$ cat config.mk
export PLATFORM = ihp-sg13g2
export DESIGN_NAME = rv_dmem_arb_flat
export DESIGN_NICKNAME = d
export VERILOG_FILES = /design/src/rtl/rv_dmem_arb_pkg.sv /design/src/rtl/rv_dmem_arb_if.sv /design/src/rtl/rv_dmem_arb.sv /design/src/flat_wrapper.sv
export SDC_FILE = /design/constraint.sdc
export NUM_CORES = 1
export LEC_CHECK = 0
export BUFFER_PORTS_ARGS = -buffer_cell sg13g2_buf_4
export CAP_MARGIN = 30
export CORE_ASPECT_RATIO = 1.1
export CORE_MARGIN = 22
export CORE_UTILIZATION = 30
export DETAILED_ROUTE_END_ITERATION = 8
export PLACE_DENSITY = 0.76
export RECOVER_POWER = 50
export SYNTH_ARGS = -nofsm -noshare
export SYNTH_HDL_FRONTEND = slang
export SYNTH_SLANG_ARGS = --single-unit
$ cat constraint.sdc
create_clock -name clk -period 0.9 [get_ports clk]
set_clock_uncertainty 0.05 [all_clocks]
set_input_delay 0.18 -clock clk [delete_from_list [all_inputs] [get_ports clk]]
set_output_delay 0.18 -clock clk [all_outputs]
set_load 0.02 [all_outputs]
$ cat src/rtl/rv_dmem_arb_pkg.sv
// Shared types for the data-memory arbiter: read-owner tags, FSM states
// and the load-owner helper used when a grant is issued.
package rv_dmem_arb_pkg;

   localparam int unsigned WAIT_CNT_W = 8;

   typedef enum logic [1:0] {
      NONE = 2'd0,
      CORE = 2'd1,
      AUX  = 2'd2
   } t_dmem_owner;

   typedef enum logic {
      CORE_PRIO = 1'b0,
      AUX_PRIO  = 1'b1
   } t_dmem_arb_state;

   function automatic t_dmem_owner f_load_owner(input logic core_gnt, input logic core_we,
                                                input logic aux_gnt, input logic aux_we);
      t_dmem_owner own;
      own = NONE;
      if (core_gnt && !core_we)
         own = CORE;
      else if (aux_gnt && !aux_we)
         own = AUX;
      return own;
   endfunction

endpackage

$ cat src/rtl/rv_dmem_arb_if.sv
// Bus bundle between the core memory stage, the aux (loader/debug) port
// and the single-port data SRAM.
interface rv_dmem_arb_if;

   logic        core_req_Q103H;
   logic        core_we_Q103H;
   logic [31:0] core_addr_Q103H;
   logic [31:0] core_wdata_Q103H;
   logic [3:0]  core_be_Q103H;
   logic        core_stall_Q103H;
   logic [31:0] core_rdata_Q104H;
   logic        core_rvalid_Q104H;

   logic        aux_req;
   logic        aux_we;
   logic [31:0] aux_addr;
   logic [31:0] aux_wdata;
   logic [3:0]  aux_be;
   logic        aux_gnt;
   logic [31:0] aux_rdata;
   logic        aux_rvalid;

   logic        mem_cs;
   logic        mem_we;
   logic [31:0] mem_addr;
   logic [31:0] mem_wdata;
   logic [3:0]  mem_be;
   logic [31:0] mem_rdata;

   modport slave (
      input  core_req_Q103H, core_we_Q103H, core_addr_Q103H, core_wdata_Q103H, core_be_Q103H,
      output core_stall_Q103H, core_rdata_Q104H, core_rvalid_Q104H,
      input  aux_req, aux_we, aux_addr, aux_wdata, aux_be,
      output aux_gnt, aux_rdata, aux_rvalid,
      output mem_cs, mem_we, mem_addr, mem_wdata, mem_be,
      input  mem_rdata
   );

   modport master (
      output core_req_Q103H, core_we_Q103H, core_addr_Q103H, core_wdata_Q103H, core_be_Q103H,
      input  core_stall_Q103H, core_rdata_Q104H, core_rvalid_Q104H,
      output aux_req, aux_we, aux_addr, aux_wdata, aux_be,
      input  aux_gnt, aux_rdata, aux_rvalid,
      input  mem_cs, mem_we, mem_addr, mem_wdata, mem_be,
      output mem_rdata
   );

endinterface

$ cat src/rtl/rv_dmem_arb.sv
// Core/aux arbiter for a single-port data SRAM with anti-starvation for aux.
// CORE_PRIO | core wins, aux waits and counts | AUX_PRIO | aux wins for one cycle
module rv_dmem_arb
   import rv_dmem_arb_pkg::*;
#(
   parameter int unsigned AUX_WAIT_MAX = 8
) (
   input logic           clk,
   input logic           rst,
   rv_dmem_arb_if.slave  bus
);

   localparam logic [WAIT_CNT_W-1:0] WAIT_LAST = WAIT_CNT_W'(AUX_WAIT_MAX - 1);

   t_dmem_arb_state       r_state;
   logic [WAIT_CNT_W-1:0] r_wait_cnt;
   t_dmem_owner           r_rd_owner;

   logic w_core_gnt;
   logic w_aux_gnt;
   logic w_aux_denied;

   always_comb begin
      w_core_gnt = 1'b0;
      w_aux_gnt  = 1'b0;
      if (r_state == AUX_PRIO) begin
         w_aux_gnt  = bus.aux_req;
         w_core_gnt = bus.core_req_Q103H & ~bus.aux_req;
      end else begin
         w_core_gnt = bus.core_req_Q103H;
         w_aux_gnt  = bus.aux_req & ~bus.core_req_Q103H;
      end
   end

   assign w_aux_denied         = bus.aux_req & ~w_aux_gnt;
   assign bus.core_stall_Q103H = bus.core_req_Q103H & ~w_core_gnt;
   assign bus.aux_gnt          = w_aux_gnt;

   always_comb begin
      bus.mem_cs    = w_core_gnt | w_aux_gnt;
      bus.mem_we    = 1'b0;
      bus.mem_addr  = '0;
      bus.mem_wdata = '0;
      bus.mem_be    = '0;
      if (w_core_gnt) begin
         bus.mem_we    = bus.core_we_Q103H;
         bus.mem_addr  = bus.core_addr_Q103H;
         bus.mem_wdata = bus.core_wdata_Q103H;
         bus.mem_be    = bus.core_be_Q103H;
      end else if (w_aux_gnt) begin
         bus.mem_we    = bus.aux_we;
         bus.mem_addr  = bus.aux_addr;
         bus.mem_wdata = bus.aux_wdata;
         bus.mem_be    = bus.aux_be;
      end
   end

   always_ff @(posedge clk or posedge rst) begin
      if (rst) begin
         r_state    <= CORE_PRIO;
         r_wait_cnt <= '0;
         r_rd_owner <= NONE;
      end else begin
         case (r_state)
            CORE_PRIO: if (w_aux_denied && (r_wait_cnt >= WAIT_LAST)) r_state <= AUX_PRIO;
            AUX_PRIO:  r_state <= CORE_PRIO;
            default:   r_state <= CORE_PRIO;
         endcase
         if (w_aux_denied && (r_wait_cnt != '1))
            r_wait_cnt <= r_wait_cnt + 1'b1;
         else if (!w_aux_denied)
            r_wait_cnt <= '0;
         r_rd_owner <= f_load_owner(w_core_gnt, bus.core_we_Q103H, w_aux_gnt, bus.aux_we);
      end
   end

   // Read return is steered purely by the registered owner, so stall never sees mem_rdata.
   assign bus.core_rvalid_Q104H = (r_rd_owner == CORE);
   assign bus.aux_rvalid        = (r_rd_owner == AUX);
   assign bus.core_rdata_Q104H  = (r_rd_owner == CORE) ? bus.mem_rdata : '0;
   assign bus.aux_rdata         = (r_rd_owner == AUX)  ? bus.mem_rdata : '0;

endmodule

$ cat src/flat_wrapper.sv
// flat-port wrapper written by rule: the top's interface ports become plain ports
module rv_dmem_arb_flat import rv_dmem_arb_pkg::*;
#(
   parameter int unsigned AUX_WAIT_MAX = 8
)
  (clk, rst, bus_core_req_Q103H, bus_core_we_Q103H, bus_core_addr_Q103H, bus_core_wdata_Q103H, bus_core_be_Q103H, bus_core_stall_Q103H, bus_core_rdata_Q104H, bus_core_rvalid_Q104H, bus_aux_req, bus_aux_we, bus_aux_addr, bus_aux_wdata, bus_aux_be, bus_aux_gnt, bus_aux_rdata, bus_aux_rvalid, bus_mem_cs, bus_mem_we, bus_mem_addr, bus_mem_wdata, bus_mem_be, bus_mem_rdata);
  rv_dmem_arb_if bus_i ();
  input logic clk;
  input logic rst;
  input wire logic [$bits(bus_i.core_req_Q103H)-1:0] bus_core_req_Q103H;
  input wire logic [$bits(bus_i.core_we_Q103H)-1:0] bus_core_we_Q103H;
  input wire logic [$bits(bus_i.core_addr_Q103H)-1:0] bus_core_addr_Q103H;
  input wire logic [$bits(bus_i.core_wdata_Q103H)-1:0] bus_core_wdata_Q103H;
  input wire logic [$bits(bus_i.core_be_Q103H)-1:0] bus_core_be_Q103H;
  output wire logic [$bits(bus_i.core_stall_Q103H)-1:0] bus_core_stall_Q103H;
  output wire logic [$bits(bus_i.core_rdata_Q104H)-1:0] bus_core_rdata_Q104H;
  output wire logic [$bits(bus_i.core_rvalid_Q104H)-1:0] bus_core_rvalid_Q104H;
  input wire logic [$bits(bus_i.aux_req)-1:0] bus_aux_req;
  input wire logic [$bits(bus_i.aux_we)-1:0] bus_aux_we;
  input wire logic [$bits(bus_i.aux_addr)-1:0] bus_aux_addr;
  input wire logic [$bits(bus_i.aux_wdata)-1:0] bus_aux_wdata;
  input wire logic [$bits(bus_i.aux_be)-1:0] bus_aux_be;
  output wire logic [$bits(bus_i.aux_gnt)-1:0] bus_aux_gnt;
  output wire logic [$bits(bus_i.aux_rdata)-1:0] bus_aux_rdata;
  output wire logic [$bits(bus_i.aux_rvalid)-1:0] bus_aux_rvalid;
  output wire logic [$bits(bus_i.mem_cs)-1:0] bus_mem_cs;
  output wire logic [$bits(bus_i.mem_we)-1:0] bus_mem_we;
  output wire logic [$bits(bus_i.mem_addr)-1:0] bus_mem_addr;
  output wire logic [$bits(bus_i.mem_wdata)-1:0] bus_mem_wdata;
  output wire logic [$bits(bus_i.mem_be)-1:0] bus_mem_be;
  input wire logic [$bits(bus_i.mem_rdata)-1:0] bus_mem_rdata;
  assign bus_i.core_req_Q103H = bus_core_req_Q103H;
  assign bus_i.core_we_Q103H = bus_core_we_Q103H;
  assign bus_i.core_addr_Q103H = bus_core_addr_Q103H;
  assign bus_i.core_wdata_Q103H = bus_core_wdata_Q103H;
  assign bus_i.core_be_Q103H = bus_core_be_Q103H;
  assign bus_core_stall_Q103H = bus_i.core_stall_Q103H;
  assign bus_core_rdata_Q104H = bus_i.core_rdata_Q104H;
  assign bus_core_rvalid_Q104H = bus_i.core_rvalid_Q104H;
  assign bus_i.aux_req = bus_aux_req;
  assign bus_i.aux_we = bus_aux_we;
  assign bus_i.aux_addr = bus_aux_addr;
  assign bus_i.aux_wdata = bus_aux_wdata;
  assign bus_i.aux_be = bus_aux_be;
  assign bus_aux_gnt = bus_i.aux_gnt;
  assign bus_aux_rdata = bus_i.aux_rdata;
  assign bus_aux_rvalid = bus_i.aux_rvalid;
  assign bus_mem_cs = bus_i.mem_cs;
  assign bus_mem_we = bus_i.mem_we;
  assign bus_mem_addr = bus_i.mem_addr;
  assign bus_mem_wdata = bus_i.mem_wdata;
  assign bus_mem_be = bus_i.mem_be;
  assign bus_i.mem_rdata = bus_mem_rdata;
  rv_dmem_arb #(.AUX_WAIT_MAX(AUX_WAIT_MAX)) u_core (.clk(clk), .rst(rst), .bus(bus_i));
endmodule
==> After elaboration in Yosys (flattened, before gate mapping) <==
Index checks and enable logic that the tools add are counted.
{ "word_totals": {"ff_bits": 11, "latch_bits": 0, "ram_bits": 0, "mem_bits_ro": 0, "input_bits": 174, "output_inout_bits": 138, "wordCells": 43, "mem_count": 0} }
{ "classes": {"addsub": 1, "n_mul": 0, "div": 0, "magnitude_cmp": 1, "n_eq_ne": 4, "shift": 0, "muxes": 18, "n_bitwise": 10, "n_reduce_logical": 6} }
{ "op_table": {"columns": ["cell", "n"], "rows": [
  ["$mux 32", 6],
  ["$mux 8", 2],
  ["$add 8x1->8 const B", 1],
  ["$ge 8x3->1 const B", 1],
  ["$mux 4", 2],
  ["$ne 8x8->1 const B", 1],
  ["$mux 1", 5],
  ["$not 1->1", 5],
  ["$and 1x1->1", 4],
  ["$logic_and 1x1->1", 4],
  ["$mux 2", 2],
  ["$eq 2x1->1 const B", 1],
  ["$eq 2x2->1 const B", 1],
  ["$logic_not 1->1", 2],
  ["$ne 2x2->1 const B", 1],
  ["$pmux 1 s2", 1],
  ["$or 1x1->1", 1]
]} }

==> Longest topological paths before layout <==
Gate-level depths: netlist (run 1).
{ "depth": {"word_depth": 8, "depth_mapped": 5, "ltp_nobuf": 3} }

==> Worst setup path before layout (run 1) <==
Ideal clock, no wire load.
{ "synth_path": {"kind": "input port to output port", "start": "in bus_core_req_Q103H", "end": "out bus_mem_addr[0]", "arrival_time_ps": 661, "required_ps": 670, "path_slack_ps": 9, "cell_stages": 5, "n_path_buf": 2, "path_cell_list": "inv_1 > o21ai_1 > buf_4 > buf_8 > o21ai_1"} }
{ "synth_between": {"elab_chain_len": 5, "word_cells_on_any_way": 7, "classes_between": "mux: 4; bitwise: 3"} }
{ "synth_lines": {"columns": ["element", "line", "text"], "rows": [
  ["from (decl)", "flat_wrapper.sv:10", "input wire logic [$bits(bus_i.core_req_Q103H)-1:0] bus_core_req_Q103H;"],
  ["$not 1->1", "rv_dmem_arb.sv:31", "w_aux_gnt = bus.aux_req & ~bus.core_req_Q103H;"],
  ["$and 1x1->1", "rv_dmem_arb.sv:31", null],
  ["$mux 1", "rv_dmem_arb.sv:26", "if (r_state == AUX_PRIO) begin"],
  ["$mux 32", "rv_dmem_arb.sv:50", "end else if (w_aux_gnt) begin"],
  ["$mux 32 (*)", "rv_dmem_arb.sv:45", "if (w_core_gnt) begin"],
  ["to (decl)", "flat_wrapper.sv:28", "output wire logic [$bits(bus_i.mem_addr)-1:0] bus_mem_addr;"]
]} }
Every way passes the cells marked *; elsewhere a longest branch is shown, timed or not.

==> Worst setup path in the final report (run 1) <==
{ "layout_path": {"start": "reg u_core.r_state", "end": "out bus_mem_addr[2]"} }
{ "layout_between": {"elab_chain_len": 3, "word_cells_on_any_way": 4, "classes_between": "mux: 4"} }
{ "layout_lines": {"columns": ["element", "line", "text"], "rows": [
  ["from (decl)", "rv_dmem_arb.sv:15", "t_dmem_arb_state r_state;"],
  ["from (signal assigned)", "rv_dmem_arb.sv:60", "r_state <= CORE_PRIO;"],
  ["from (signal assigned)", "rv_dmem_arb.sv:65", "CORE_PRIO: if (w_aux_denied && (r_wait_cnt >= WAIT_LAST)) r_state <= AUX_PRIO;"],
  ["from (signal assigned)", "rv_dmem_arb.sv:66", "AUX_PRIO: r_state <= CORE_PRIO;"],
  ["$mux 1", "rv_dmem_arb.sv:26", null],
  ["$mux 32", "rv_dmem_arb.sv:50", null],
  ["$mux 32 (*)", "rv_dmem_arb.sv:45", null]
]} }
Marked as above.

==> impl_metrics.json, run 1 <==
{
  "clock_path_buffers": 2,
  "place_hpwl_um": 19120,
  "final_core_util": 0.8815,
  "cp_slowest_cell": "dfrbpq_2",
  "cp_data_required_time_ns": 0.67,
  "die_x_um": 148.0,
  "well_tap_count": 0,
  "row_count": 30,
  "nets": 900,
  "first_pass_iters": 4,
  "holdWs_ns": 0.08236,
  "max-slew-margin-rel": 0.9171,
  "synth.distinct_cells": 22,
  "cts_tree": "built",
  "rsz0062_at_grt": "true",
  "synth_nets": 533,
  "critPathMaxFanout": 6,
  "p_leak_nw": 264.4,
  "drv_slew": 0,
  "status": "complete, but fails checks",
  "period_share": 1.379,
  "busiest_layer": "Metal2",
  "power_w": 0.002683,
  "vias": 3888,
  "ys_ff_latch": 11,
  "track_usage": 0.1305,
  "routed_via_density": 5.363,
  "worstPathArrival_ns": 1.01,
  "powerDensity_nw_per_um2": 258.9,
  "diodes": 0,
  "cp-start-kind": "flop",
  "clkSinkCount": 11,
  "peakVddDrop_mv": 2.829,
  "cts_max_level": 1,
  "cp_top_family": "buffers and inverters",
  "antenna_found_initial": 0,
  "die_area_um2": 23450,
  "clkLatencyLatePin_ns": 0.17,
  "syn_area_um2": 3571,
  "layout_common_cells": "buf_4 (247), buf_8 (100), inv_1 (73), nand3_1 (72), o21ai_1 (70)",
  "coreArea_um2": 11760,
  "cts_buffers": 3,
  "synth_warnings": 1,
  "finalSetupTns_ns": -37.26,
  "metal3_usage": 0.2340,
  "wl_metal2_um": 11470,
  "cap_violations": 0,
  "clk_pin_slew_ns": 0.05,
  "min_path_type": "in -> reg",
  "fmax_mhz": 805.7,
  "grt.metal2_usage": 0.2903,
  "drc": 0,
  "grt_max_degree": 9,
  "critPathBufInv": 4,
  "fanout_violations": 0,
  "route.metal3.wl_um": 12820,
  "grt_overflow": 0,
  "cts_hold_buf": 0,
  "wl_metal4_um": 1222,
  "cts-root-buf": "buf_4",
  "endpoint_kind": "output port",
  "ant_nets": 0,
  "mostFrequentLayoutCell": "buf_4",
  "start_util": 0.3037,
  "synth_seq_area_share": 0.1509,
  "tightest_slew_ns": 0.2078,
  "worstPathCellList": "o21ai_1 -> buf_2 -> buf_4 -> buf_8 -> o21ai_1 -> buf_4",
  "worstSetupPathType": "reg -> out",
  "drt_iter0_markers": 235,
  "io_buffers": 311,
  "period_needed_ns": 1.241,
  "drive_gt1_frac": 0.5628,
  "hold_viol_final": 0,
  "worst_slack_ns": -0.3411,
  "wl_per_cell_um": 35.19,
  "netlist_instances": 359,
  "setup_viol": 147,
  "drt_wl_total_um": 25510,
  "areaGrowthSynthToFinish_pct": 190.2,
  "grt_pass1_vias": 3737,
  "violations": "setup timing",
  "globalplace.congestion": 0.6571,
  "grt_pass1_wl_um": 32410,
  "io_pins": 312,
  "syn_area_per_cell_um2": 9.946,
  "grtUsagemetal4": 0.002699,
  "max_stage_delay_ns": 0.21,
  "fillerInstances": 383,
  "die_h_um": 158.4
}
==> cells in the mapped netlist <==
cell | number | area (µm²)
nor3_1 | 5 | 45.36
buf_1 | 6 | 43.55
o21ai_1 | 70 | 635.0
buf_8 | 8 | 188.7
and4_1 | 2 | 29.03
nor4_1 | 1 | 10.89
nand2_1 | 3 | 21.77
nand3b_1 | 1 | 12.70
and3_1 | 2 | 25.40
a21oi_1 | 9 | 81.65
inv_1 | 73 | 397.4
dfrbpq_1 | 11 | 538.9
buf_2 | 19 | 172.4
xnor2_1 | 2 | 29.03
nor2_1 | 3 | 21.77
or2_1 | 1 | 9.072
nand3_1 | 72 | 653.2
buf_4 | 1 | 14.52
and2_1 | 65 | 589.7
nand4_1 | 1 | 10.89
and2_2 | 2 | 21.77
nor2b_1 | 2 | 18.14
==> final cells by class <==
class	instances	area (µm²)	share of cell area
Multi-Input combinational cell	241	2301	0.2220
Clock inverter	1	5.443	0.0005252
Clock buffer	3	43.55	0.004202
Sequential cell	11	542.5	0.05235
Inverter	73	410.1	0.03957
Timing Repair Buffer	396	7062	0.6814
==> repair_timing <==
item                                    in CTS  in global routing
pin swaps                                   66                 23
endpoints found under the setup margin     142                146
setup buffers                                8                  7
resized for setup                          127                 63
==> power by group <==
part / switching, W / internal [W] / total, W
Clock: 0.000122 / 0.000126 / 0.000248
Combinational: 0.000692 / 0.00107 / 0.00176
Sequential: 0.00000278 / 0.000668 / 0.000671
==> kinds of logic (layout without fill, tap and decap cells) <==
| group | after synthesis | after routing | share of synthesized area |
|---|---|---|---|
| and+or+nand+nor | 160 | 160 | 0.4116 |
| buffers and inverters | 107 | 473 | 0.2287 |
| AOI/OAI and AO/OA | 79 | 79 | 0.2007 |
| DFF | 11 | 11 | 0.1509 |
| xor gates and xnor gates | 2 | 2 | 0.008130 |
==> per-stage QoR <==
stage | std cells | worst slack [ns] | area (µm²)
after detailed placement | 707 | -0.2736 | 8442
after CTS | 718 | -0.3504 | 9749
after global routing | 725 | -0.3898 | 10360
final | 725 | -0.3411 | 10360
after global placement | 707 | -0.2070 | 8442
after floorplan | 359 | 0.008566 | 3571
==> per-layer routing <==
| layer | vias to the layer above | part of all wire |
|---|---|---|
| Metal5 | - | 0 |
| Metal4 | 0 | 0.048 |
| Metal2 | 1815 | 0.45 |
| Metal1 | 1898 | - |
| Metal3 | 175 | 0.50 |
==> worst reg2reg max path: cells and delay by family (launching register included) <==
family | cells | stage delay (ns)
AND/OR/NAND/NOR | 2 | 0.28
buffers and inverters | 3 | 0.28
flip-flops | 1 | 0.20
==> sequential cells by signal, summed over array words and instances, names as in the netlist <==
register           count
u_core.r_wait_cnt      8
u_core.r_rd_owner      2
u_core.r_state         1
==> final timing paths <==
kind	from	slack (ns)	to	depth (start not counted)
max	u_core.r_state	-0.34	bus_mem_addr[2]	6
max reg2reg	u_core.r_state	-0.04	u_core.r_wait_cnt[3]	5
min	bus_aux_we	0.08	u_core.r_rd_owner[1]	2
max in group asynchronous	rst	0.13	u_core.r_wait_cnt[2]	3
min reg2reg	u_core.r_wait_cnt[7]	0.32	u_core.r_wait_cnt[7]	2
min in group asynchronous	rst	0.40	u_core.r_state	2
Note: power is estimated with default switching activity, not from simulation.
==> run 2, diff against run 1 <==
Settings changed: RECOVER_POWER 50 to default.
==> run 2 against run 1 <==
Against the previous run: the flow still finishes with violations (setup timing); sequential power hardly changed; die area did not move; core utilization increased by 0.14 points; count of clock-buffer cells in the layout unchanged; final area is 0.16% higher; critical path depth is the same; register-to-register slack hardly changed; flip-flop and latch count unchanged; final cell count unchanged; combinational power hardly changed; critical path type unchanged; critical endpoint unchanged.
==> impl_metrics.json, run 2 (synthesis gave the netlist of run 1 again) <==
{
  "well_tap_count": 0,
  "grt_pass1_wl_um": 32410,
  "drt_iter0_markers": 233,
  "critPathMaxFanout": 6,
  "multi_input_area_um2": 2301,
  "fanout_violations": 0,
  "postLayoutCellArea_um2": 10380,
  "drv_slew": 0,
  "clkLatencyLatePin_ns": 0.17,
  "cts-root-buf": "buf_4",
  "start_util": 0.3037,
  "r2r-end": "u_core.r_wait_cnt[3]",
  "hold_start": "bus_aux_we",
  "largest_register_ffs": 8,
  "track_usage": 0.1305,
  "worst_slack_ns": -0.3400,
  "hold_path_depth": 2,
  "peakVddDrop_mv": 2.301,
  "fmax_mhz": 806.4,
  "io_pins": 312,
  "row_count": 30,
  "cts_hold_buf": 0,
  "r2r_start": "u_core.r_state",
  "grt_max_degree": 9,
  "nets": 900,
  "drt_wl_total_um": 25500,
  "ant_nets": 0,
  "diodes": 0,
  "first_pass_iters": 4,
  "die_h_um": 158.4,
  "worstSetupPathType": "reg -> out",
  "fillerInstances": 381,
  "endpoint_kind": "output port",
  "die_area_um2": 23450,
  "cp-start-kind": "flop",
  "cp_data_required_time_ns": 0.67,
  "coreArea_um2": 11760,
  "grt_overflow": 0,
  "die_x_um": 148.0,
  "place_hpwl_um": 19120,
  "tightest_slew_ns": 0.2049,
  "worst-r2r-setup-slack_ns": -0.04,
  "grt_pass1_vias": 3737,
  "rr_worst_depth": 5,
  "largest_register": "u_core.r_wait_cnt",
  "max-slew-margin-rel": 0.9183,
  "rsz0062_at_grt": "true",
  "vias": 3874,
  "place_inst": 707,
  "postPlaceCellArea_um2": 8442,
  "globalplace.congestion": 0.6571,
  "worstPathArrival_ns": 1.01,
  "layout_common_cells": "buf_4 (248), buf_8 (101), inv_1 (73), nand3_1 (72), o21ai_1 (70)",
  "wl_metal2_um": 11200,
  "powerDensity_nw_per_um2": 258.8,
  "wl_per_cell_um": 35.18,
  "largestRegisters": "u_core.r_wait_cnt (8), u_core.r_rd_owner (2), u_core.r_state (1)",
  "clock_path_buffers": 2,
  "period_share": 1.378,
  "violations": "setup timing",
  "drive_gt1_frac": 0.5655,
  "power_w": 0.002686,
  "clkSinkCount": 11,
  "p_leak_nw": 264.3,
  "status": "complete, but fails checks",
  "cts_tree": "built",
  "cts_buffers": 3,
  "io_buffers": 311,
  "drc": 0,
  "min_path_type": "in -> reg",
  "hold_viol_final": 0,
  "mostFrequentLayoutCell": "buf_4",
  "cap_violations": 0,
  "route.metal3.wl_um": 12830,
  "clk_pin_slew_ns": 0.05,
  "period_needed_ns": 1.240,
  "wl_metal4_um": 1474,
  "routed_via_density": 5.343,
  "areaGrowthSynthToFinish_pct": 190.7,
  "setup_viol": 147,
  "antenna_found_initial": 0,
  "cts_max_level": 1,
  "hold_end": "u_core.r_rd_owner[1]",
  "layout.cells.non_filler": 725,
  "seq_area_um2": 542.5
}
[run 2: cell count changes in the layout (fill, tap and decap cells not counted)]
cell	before	now
buf_8	100	101
dlygate4sd2_1	1	0
buf_1	23	22
buf_4	247	248
[run 2: per-layer routing]
| layer | global-route usage | vias to the layer above | part of all wire |
|---|---|---|---|
| Metal5 | 0 | - | 0 |
| Metal4 | 0.002699 | 0 | 0.058 |
| Metal1 | - | 1897 | - |
| Metal3 | 0.2340 | 168 | 0.50 |
| Metal2 | 0.2903 | 1809 | 0.44 |
[run 2: cell type report]
class | instances | share of cell area
Inverter | 73 | 0.03950
Multi-Input combinational cell | 241 | 0.2216
Sequential cell | 11 | 0.05226
Clock inverter | 1 | 0.0005244
Timing Repair Buffer | 396 | 0.6819
Clock buffer | 3 | 0.004195
[run 2: how the worst max path moves through the flow]
stage	end	from	slack, ns
global route	bus_mem_addr[20]	u_core.r_state	-0.39
finish	bus_mem_addr[2]	u_core.r_state	-0.34
floorplan	bus_mem_addr[0]	bus_core_req_Q103H	0.009
detailed placement	bus_mem_addr[5]	bus_core_req_Q103H	-0.27
global placement	bus_mem_wdata[10]	bus_core_req_Q103H	-0.21
CTS	bus_mem_wdata[19]	u_core.r_state	-0.35
[run 2: worst max-delay path, cell delays in order, from the launching register on]
cell	delay, ns
dfrbpq_2	0.21
o21ai_1	0.06
buf_2	0.10
buf_4	0.10
buf_8	0.09
o21ai_1	0.12
buf_4	0.15
[run 2: per-stage QoR]
| step | TNS, ns | utilization | hold slack, ns | worst slack, ns |
|---|---|---|---|---|
| floorplan | 0 | - | 0.1859 | 0.008566 |
| global placement | -15.13 | 0.7181 | 0.2609 | -0.2070 |
| detailed placement | -17.91 | 0.7181 | 0.2696 | -0.2736 |
| CTS | -35.47 | 0.8292 | 0.08301 | -0.3504 |
| global route | -43.41 | 0.8829 | 0.07104 | -0.3898 |
| finish | -37.21 | 0.8829 | 0.08286 | -0.3400 |
[run 2: repair_timing]
action                                  CTS  global route
setup buffers                             8             7
gates cloned                              0             0
pin swaps                                66            23
resized for setup                       127            63
endpoints found under the setup margin  142           146
[run 2: power by group]
| group | internal (W) | total, W | switching, W |
|---|---|---|---|
| registers | 0.000668 | 0.000671 | 0.00000277 |
| logic | 0.00108 | 0.00177 | 0.000691 |
| clock network | 0.000126 | 0.000248 | 0.000122 |
